## src/rtl/if_fetch_pc_if.sv

```systemverilog
// Instruction-ROM fetch bus: single request/ready handshake with no outstanding requests.
interface if_fetch_pc_if;
    logic        rom_en;
    logic [31:0] rom_addr;
    logic        rom_ready;
    logic [31:0] rom_rdata;

    modport master (output rom_en, output rom_addr, input rom_ready, input rom_rdata);
    modport slave  (input rom_en, input rom_addr, output rom_ready, output rom_rdata);
endinterface

```

## src/rtl/if_fetch_pc.sv

```systemverilog
// IF-stage PC sequencer: fetches from instruction ROM, holds one instruction for ID,
// and applies branch (with delay slot), stall and exception-flush redirects.
module if_fetch_pc #(
    parameter logic [31:0] RESET_PC = 32'hBFC0_0000
) (
    input  logic                 clk,
    input  logic                 rst_n,
    input  logic                 stall,
    input  logic                 flush,
    input  logic [31:0]          exc_pc,
    input  logic                 branch_valid,
    input  logic                 branch_flag,
    input  logic [31:0]          branch_addr,
    if_fetch_pc_if.master        rom,
    output logic                 if_valid,
    output logic [31:0]          if_pc,
    output logic [31:0]          if_inst
);

    typedef enum logic {
        IDLE  = 1'b0,
        FETCH = 1'b1
    } state_t;

    state_t      state, state_nxt;
    logic [31:0] pc, pc_nxt;
    logic        pend_v, pend_v_nxt;
    logic [31:0] pend_addr, pend_addr_nxt;
    logic        if_valid_nxt;
    logic [31:0] if_pc_nxt, if_inst_nxt;

    logic accept;
    logic xfer;
    logic taken;

    assign accept       = !if_valid || !stall;
    assign rom.rom_en   = (state == FETCH) && accept && !flush;
    assign rom.rom_addr = pc;
    assign xfer         = rom.rom_en && rom.rom_ready;
    assign taken        = branch_valid && branch_flag;

    always_ff @(posedge clk) begin
        // NOTE: sequential state uses non-blocking assignments so every register
        // samples the pre-edge values regardless of statement order.
        if (!rst_n) begin
            state     <= IDLE;
            pc        <= RESET_PC;
            pend_v    <= 1'b0;
            pend_addr <= 32'h0;
            if_valid  <= 1'b0;
            if_pc     <= 32'h0;
            if_inst   <= 32'h0;
        end else begin
            state     <= state_nxt;
            pc        <= pc_nxt;
            pend_v    <= pend_v_nxt;
            pend_addr <= pend_addr_nxt;
            if_valid  <= if_valid_nxt;
            if_pc     <= if_pc_nxt;
            if_inst   <= if_inst_nxt;
        end
    end

    always_comb begin
        // NOTE: every signal gets a default first so no path leaves it unassigned,
        // which would otherwise infer a latch.
        state_nxt     = FETCH;
        pc_nxt        = pc;
        pend_v_nxt    = pend_v;
        pend_addr_nxt = pend_addr;
        if_valid_nxt  = if_valid;
        if_pc_nxt     = if_pc;
        if_inst_nxt   = if_inst;

        if (flush) begin
            if_valid_nxt = 1'b0;
            pend_v_nxt   = 1'b0;
            pc_nxt       = exc_pc;
        end else begin
            if (xfer) begin
                if_valid_nxt = 1'b1;
                if_pc_nxt    = pc;
                if_inst_nxt  = rom.rom_rdata;
                if (pend_v) begin
                    pc_nxt     = pend_addr;
                    pend_v_nxt = 1'b0;
                end else begin
                    pc_nxt = pc + 32'd4;
                end
            end else if (!stall && if_valid) begin
                if_valid_nxt = 1'b0;
            end

            // Held instr is the delay slot: anything fetched behind it is wrong-path.
            if (taken) begin
                if (if_valid) begin
                    if_valid_nxt = 1'b0;
                    pc_nxt       = branch_addr;
                end else if (xfer) begin
                    pc_nxt = branch_addr;
                end else begin
                    pend_v_nxt    = 1'b1;
                    pend_addr_nxt = branch_addr;
                end
            end
        end
    end

endmodule

```

## src/flat_wrapper.sv

```systemverilog
// flat-port wrapper written by rule: the top's interface ports become plain ports
module if_fetch_pc_flat 
#(
    parameter logic [31:0] RESET_PC = 32'hBFC0_0000
)
  (clk, rst_n, stall, flush, exc_pc, branch_valid, branch_flag, branch_addr, if_valid, if_pc, if_inst, rom_rom_en, rom_rom_addr, rom_rom_ready, rom_rom_rdata);
  if_fetch_pc_if rom_i ();
  input  logic clk;
  input  logic rst_n;
  input  logic stall;
  input  logic flush;
  input  logic [31:0] exc_pc;
  input  logic branch_valid;
  input  logic branch_flag;
  input  logic [31:0] branch_addr;
  output logic if_valid;
  output logic [31:0] if_pc;
  output logic [31:0] if_inst;
  output wire logic [$bits(rom_i.rom_en)-1:0] rom_rom_en;
  output wire logic [$bits(rom_i.rom_addr)-1:0] rom_rom_addr;
  input wire logic [$bits(rom_i.rom_ready)-1:0] rom_rom_ready;
  input wire logic [$bits(rom_i.rom_rdata)-1:0] rom_rom_rdata;
  assign rom_rom_en = rom_i.rom_en;
  assign rom_rom_addr = rom_i.rom_addr;
  assign rom_i.rom_ready = rom_rom_ready;
  assign rom_i.rom_rdata = rom_rom_rdata;
  if_fetch_pc #(.RESET_PC(RESET_PC)) u_core (.clk(clk), .rst_n(rst_n), .stall(stall), .flush(flush), .exc_pc(exc_pc), .branch_valid(branch_valid), .branch_flag(branch_flag), .branch_addr(branch_addr), .rom(rom_i), .if_valid(if_valid), .if_pc(if_pc), .if_inst(if_inst));
endmodule
```

## config.mk

```make
export PLATFORM = ihp-sg13g2
export DESIGN_NAME = if_fetch_pc_flat
export DESIGN_NICKNAME = d
export VERILOG_FILES = /design/src/rtl/if_fetch_pc_if.sv /design/src/rtl/if_fetch_pc.sv /design/src/flat_wrapper.sv
export SDC_FILE = /design/constraint.sdc
export NUM_CORES = 1
export LEC_CHECK = 0
export BUFFER_PORTS_ARGS = -buffer_cell sg13g2_buf_2
export CORE_ASPECT_RATIO = 2
export CORE_MARGIN = 25
export CORE_UTILIZATION = 30
export CTS_CLUSTER_SIZE = 6
export DETAILED_ROUTE_END_ITERATION = 7
export GPL_ROUTABILITY_DRIVEN = 0
export PLACE_DENSITY = 0.63
export SYNTH_ARGS = -nofsm -noshare
export SYNTH_HDL_FRONTEND = slang
export SYNTH_SLANG_ARGS = --single-unit
```

## constraint.sdc

```tcl
create_clock -name clk -period 1.19 [get_ports clk]
set_input_delay 0.1785 -clock clk [delete_from_list [all_inputs] [get_ports clk]]
set_output_delay 0.1785 -clock clk [all_outputs]
set_load 0.03 [all_outputs]
```

Word-level counts from Yosys, hierarchy flattened
Cells that the tools add are included.
Storage, ports and cells
  register bits: 131
  output and inout port bits: 98
  word-level logic and storage cells: 39
Operators by class
  add/sub/neg operators: 1
  mux-type cells: 15
  bitwise logic cells: 4
  reduce and logical (&&, ||, !) cells: 12
Operator list (count)
  $mux W32: 6
  $add A32 B3 Y32 const B: 1
  $mux W1: 9
  $logic_and A1 B1 Y1: 5
  $not A1 Y1: 4
  $reduce_and A4 Y1: 1
  $logic_not A1 Y1: 3
  $reduce_and A2 Y1: 1
  $reduce_or A2 Y1: 1
  $logic_or A1 B1 Y1: 1

Longest topological paths before layout
  word-level depth: 10
  mapped depth: 9
  depth with buffers taken out: 5

Worst setup path after synthesis
OpenSTA, ideal clock, no wires.
  path type: reg2reg
  start: register u_core.pc[4] (netlist: u_core.rom.rom_addr[4])
  end: register u_core.pc[28] (netlist: u_core.rom.rom_addr[28])
  arrival time: 1.287 ns
  slack: -0.235 ns
  stages on the path, launching flop included: 9
  path buffers: 3
  clock period less this slack: 1.425 ns
  path through: dfrbpq_1 buf_8 nand4_1 buf_4 or4_1 buf_4 nor3_2 mux2_1 a221oi_1
On the way
  cells in the longest elaborated chain, start to end: 7
RTL lines
  from (decl): line if_fetch_pc.sv:26  | logic [31:0] pc, pc_nxt;
  from (signal assigned): line if_fetch_pc.sv:55  | pc <= pc_nxt;
  $add A32 B3 Y32 (*): line if_fetch_pc.sv:88  | pc_nxt = pc + 32'd4;
  $mux W32 (*): line if_fetch_pc.sv:84  | if (pend_v) begin
  $mux W32 (*): line if_fetch_pc.sv:80  | if (xfer) begin
  $mux W32: line if_fetch_pc.sv:99  | end else if (xfer) begin
  $mux W32: line if_fetch_pc.sv:96  | if (if_valid) begin
  $mux W32 (*): line if_fetch_pc.sv:95  | if (taken) begin
  $mux W32 (*): line if_fetch_pc.sv:75  | if (flush) begin
Every way passes the cells marked *; elsewhere a longest branch is shown, timed or not.
A chain may end at the register's enable or synchronous reset.

Worst setup path after layout
  start: register u_core.pc[11] (netlist: u_core.rom.rom_addr[11])
  end: register u_core.pc[26] (netlist: u_core.rom.rom_addr[26])
Same word-level chain as after synthesis.

==> results.md <==
* Post-place setup slack at -0.200 ns
* Leakage at 1650 nW
* Area delta synth->final at 52.6%
* First-pass GRT wire length at 60,600 um
* Core Box Area at 44,900 sq um
* Worst slew margin at 0.911
* Final setup violation count at 27
* RR Startpoint: u_core.rom.rom_addr[11]
* Remaining DRCs at 0
* CP Class: reg2reg
* Violated checks: fanout limit, setup timing
* FF+latch count, synth at 131
* Register area share after synthesis at 0.471
* Flop2flop setup slack at -0.17 ns
* Element type at the critical path end: register
* Cells after Synth at 891
* Pwr/cell area at 750 nW/um^2
* Min-delay worst type: in2reg
* Dpl cells at 1,366
* Fillers at 2,745
* WP data arrival at 1.51 ns
* Crit. Startpoint: u_core.rom.rom_addr[11]
* # diodes at 0
* Grt ovf at 0
* Pin count of the biggest net entering global routing at 17
* GRT Total Usage at 0.0795
* Non-filler cells, final at 1,447
* Metal4 WL post-DR at 2960 um
* Top layer in use: Metal5
* Skew-Pair Late Insertion Delay at 0.30 ns
* Fin. Hold Viols at 0
* Status: finished, violations left
* I/O pin total at 201
* Max clock buf depth at 3
* Layout cell share with drive strength beyond 1 at 0.270
* Vias at 8,267
* CTS tree: built
* RSZ-0062 raised after global routing: true
* Max-fanout violation count at 1
* Wire length per cell at 29.6 um
* PortBufs at 200
* Worst flop-to-flop path endpoint: u_core.rom.rom_addr[26]
* Most frequent cells in the layout: buf_2 (238), nand2_1 (216), buf_1 (159)
* Reg2Reg Depth at 8
* Synth Flop Type: dfrbpq_1
* Clock H-tree levels at 5
* Mean Syn Cell Area at 15.3 sq um
* Worst Path Required at 1.34 ns
* Final Cycle Share at 1.14
* Min cycle time layout at 1.36 ns
* DP Area at 17,900 sq um
* Crit path max fanout at 3
* Row count at 79
* Crit path to: u_core.rom.rom_addr[26]
* Vias in the first global route at 8,016
* Iter 0 DRT Violations at 549
* Vias/cell at 5.71
* Die X at 201 um
* Root Driver: buf_16
* Crit path launch type: register
* Worst ir drop on vdd at 15,900 uV
* Max-Cap Viols at 0
* Initial antenna violation count at 1
* WL final at 42,800 um
* Worst Tran Pin Value at 0.223 ns
* Worst setup margin at -0.169 ns
* Commonest non-fill, non-tap cell in the layout: buf_2
* Num CTS Buffers at 49
* Initial Util at 0.304
* Clock transition at path regs at 0.02 ns
* 1st-pass router iterations at 4
* Cell area after layout at 20,800 sq um
* Fmax at 0.736 GHz
* Post-DRT Antenna Nets at 0
* Slew Limit Fails at 0
* Yosys cell types at 33
* Wire length on Metal3 at 18,000 um
* Sink Count at 131
* DIE HEIGHT at 351 um
* Syn. warnings at 1
* Worst hold path startpoint: rom_rom_rdata[14]
* Fin nets at 1,546
* Die ar. at 70,500 sq um
* Post-Syn Area at 13,600 sq um
* Detailed placer's ending HPWL at 34,800 um
* Num tapcells at 0
* Clk_skew at 0.0120 ns
* Routed Metal2 length at 21,800 um
worst max-delay path, cell delays in order, from the launching register on:
cell and delay [ns]:
dfrbpq_2 0.19, nand4_1 0.14, buf_1 0.10, or4_1 0.28, nor4_2 0.12, buf_2 0.14, buf_1 0.08, a22oi_1 0.06
a221oi_1 0.13
metrics by stage:
stage	hold slack [ns]	setup TNS, ns	util	total power [mW]
floorplan	0.211	-0.883	-	6.93
global placement	0.283	-7.67	0.399	7.51
detailed placement	0.286	-9.40	0.399	7.53
CTS	0.00436	-1.80	0.455	15.6
global route	0.00174	-3.98	0.463	16.0
finish	0.0519	-2.03	0.463	15.6
state kept, by name, indices dropped and copies added, names as in the netlist:
register	count
u_core.rom.rom_addr	32
u_core.state	1
u_core.pend_addr	32
u_core.if_inst	32
u_core.if_valid	1
u_core.pend_v	1
u_core.if_pc	32
cells in the mapped netlist (2+ instances only):
master,number,area share
a21oi_1,116,0.077
nor3_2,3,0.0036
buf_4,8,0.0085
a21o_1,13,0.012
dfrbpq_1,131,0.47
or3_1,3,0.0028
xor2_1,2,0.0021
nand2b_1,15,0.010
buf_2,28,0.019
and3_1,9,0.0084
nor4_1,7,0.0056
nor4_2,4,0.0064
nand3_1,22,0.015
nand3b_1,6,0.0056
or4_1,7,0.0075
and4_1,11,0.012
buf_8,9,0.016
nand2_1,218,0.12
or2_1,6,0.0040
nor2b_1,5,0.0033
nor2_1,26,0.014
o21ai_1,65,0.043
and2_1,19,0.013
inv_1,22,0.0088
nand4_1,10,0.0080
a22oi_1,16,0.013
nor3_1,11,0.0073
buf_1,45,0.024
mux2_1,28,0.037
a221oi_1,23,0.025
kinds of logic (layout without fill, tap and decap cells):
family                    after synthesis  after routing  synth area share
muxes                                  28             28            0.0373
xor gates and xnor gates                3              3           0.00320
and+or+nand+nor                       382            382             0.241
other                                   1            131          0.000533
buffers and inverters                 112            538            0.0755
AOI/OAI and AO/OA                     234            234             0.171
DFF                                   131            131             0.471
routing by layer:
| layer | vias up | GRT usage |
|---|---|---|
| Metal1 | 4188 | - |
| Metal2 | 3756 | 0.201 |
| Metal3 | 321 | 0.119 |
| Metal4 | 2 | 0.00729 |
| Metal5 | - | 0 |
worst min-delay path by stage:
stage | slack, ns | end | depth (start not counted)
after floorplan | 0.21 | u_core.state | 0
after global placement | 0.28 | u_core.if_pc[10] | 2
after detailed placement | 0.29 | u_core.pend_addr[0] | 2
after CTS | 0.004 | u_core.if_inst[1] | 3
after global routing | 0.002 | u_core.if_inst[15] | 3
final | 0.05 | u_core.if_inst[14] | 3
repair_timing:
action	in CTS	in global routing
endpoints found under the setup margin	36	71
setup buffers	11	13
endpoints found under the hold margin	0	5
cloned	0	0
gates resized for setup	26	30
hold buffers	0	5
pin swaps	25	26
power by group:
group / switching [mW] / internal (mW)
sequential: 0.0763 / 6.17
combinational: 0.753 / 0.549
clock: 2.05 / 5.99
total: 2.88 / 12.7
layout make-up:
type,instances,area [sq um],share of cell area
sequential,131,6440,0.310
clock inverter,3,16.3,0.000785
inverter,22,123,0.00593
tie,131,951,0.0457
timing repair buffer,461,4720,0.227
clock buffer,52,2240,0.108
multi-input combinational,647,6300,0.303
Note: power is estimated with default switching activity, not from simulation.
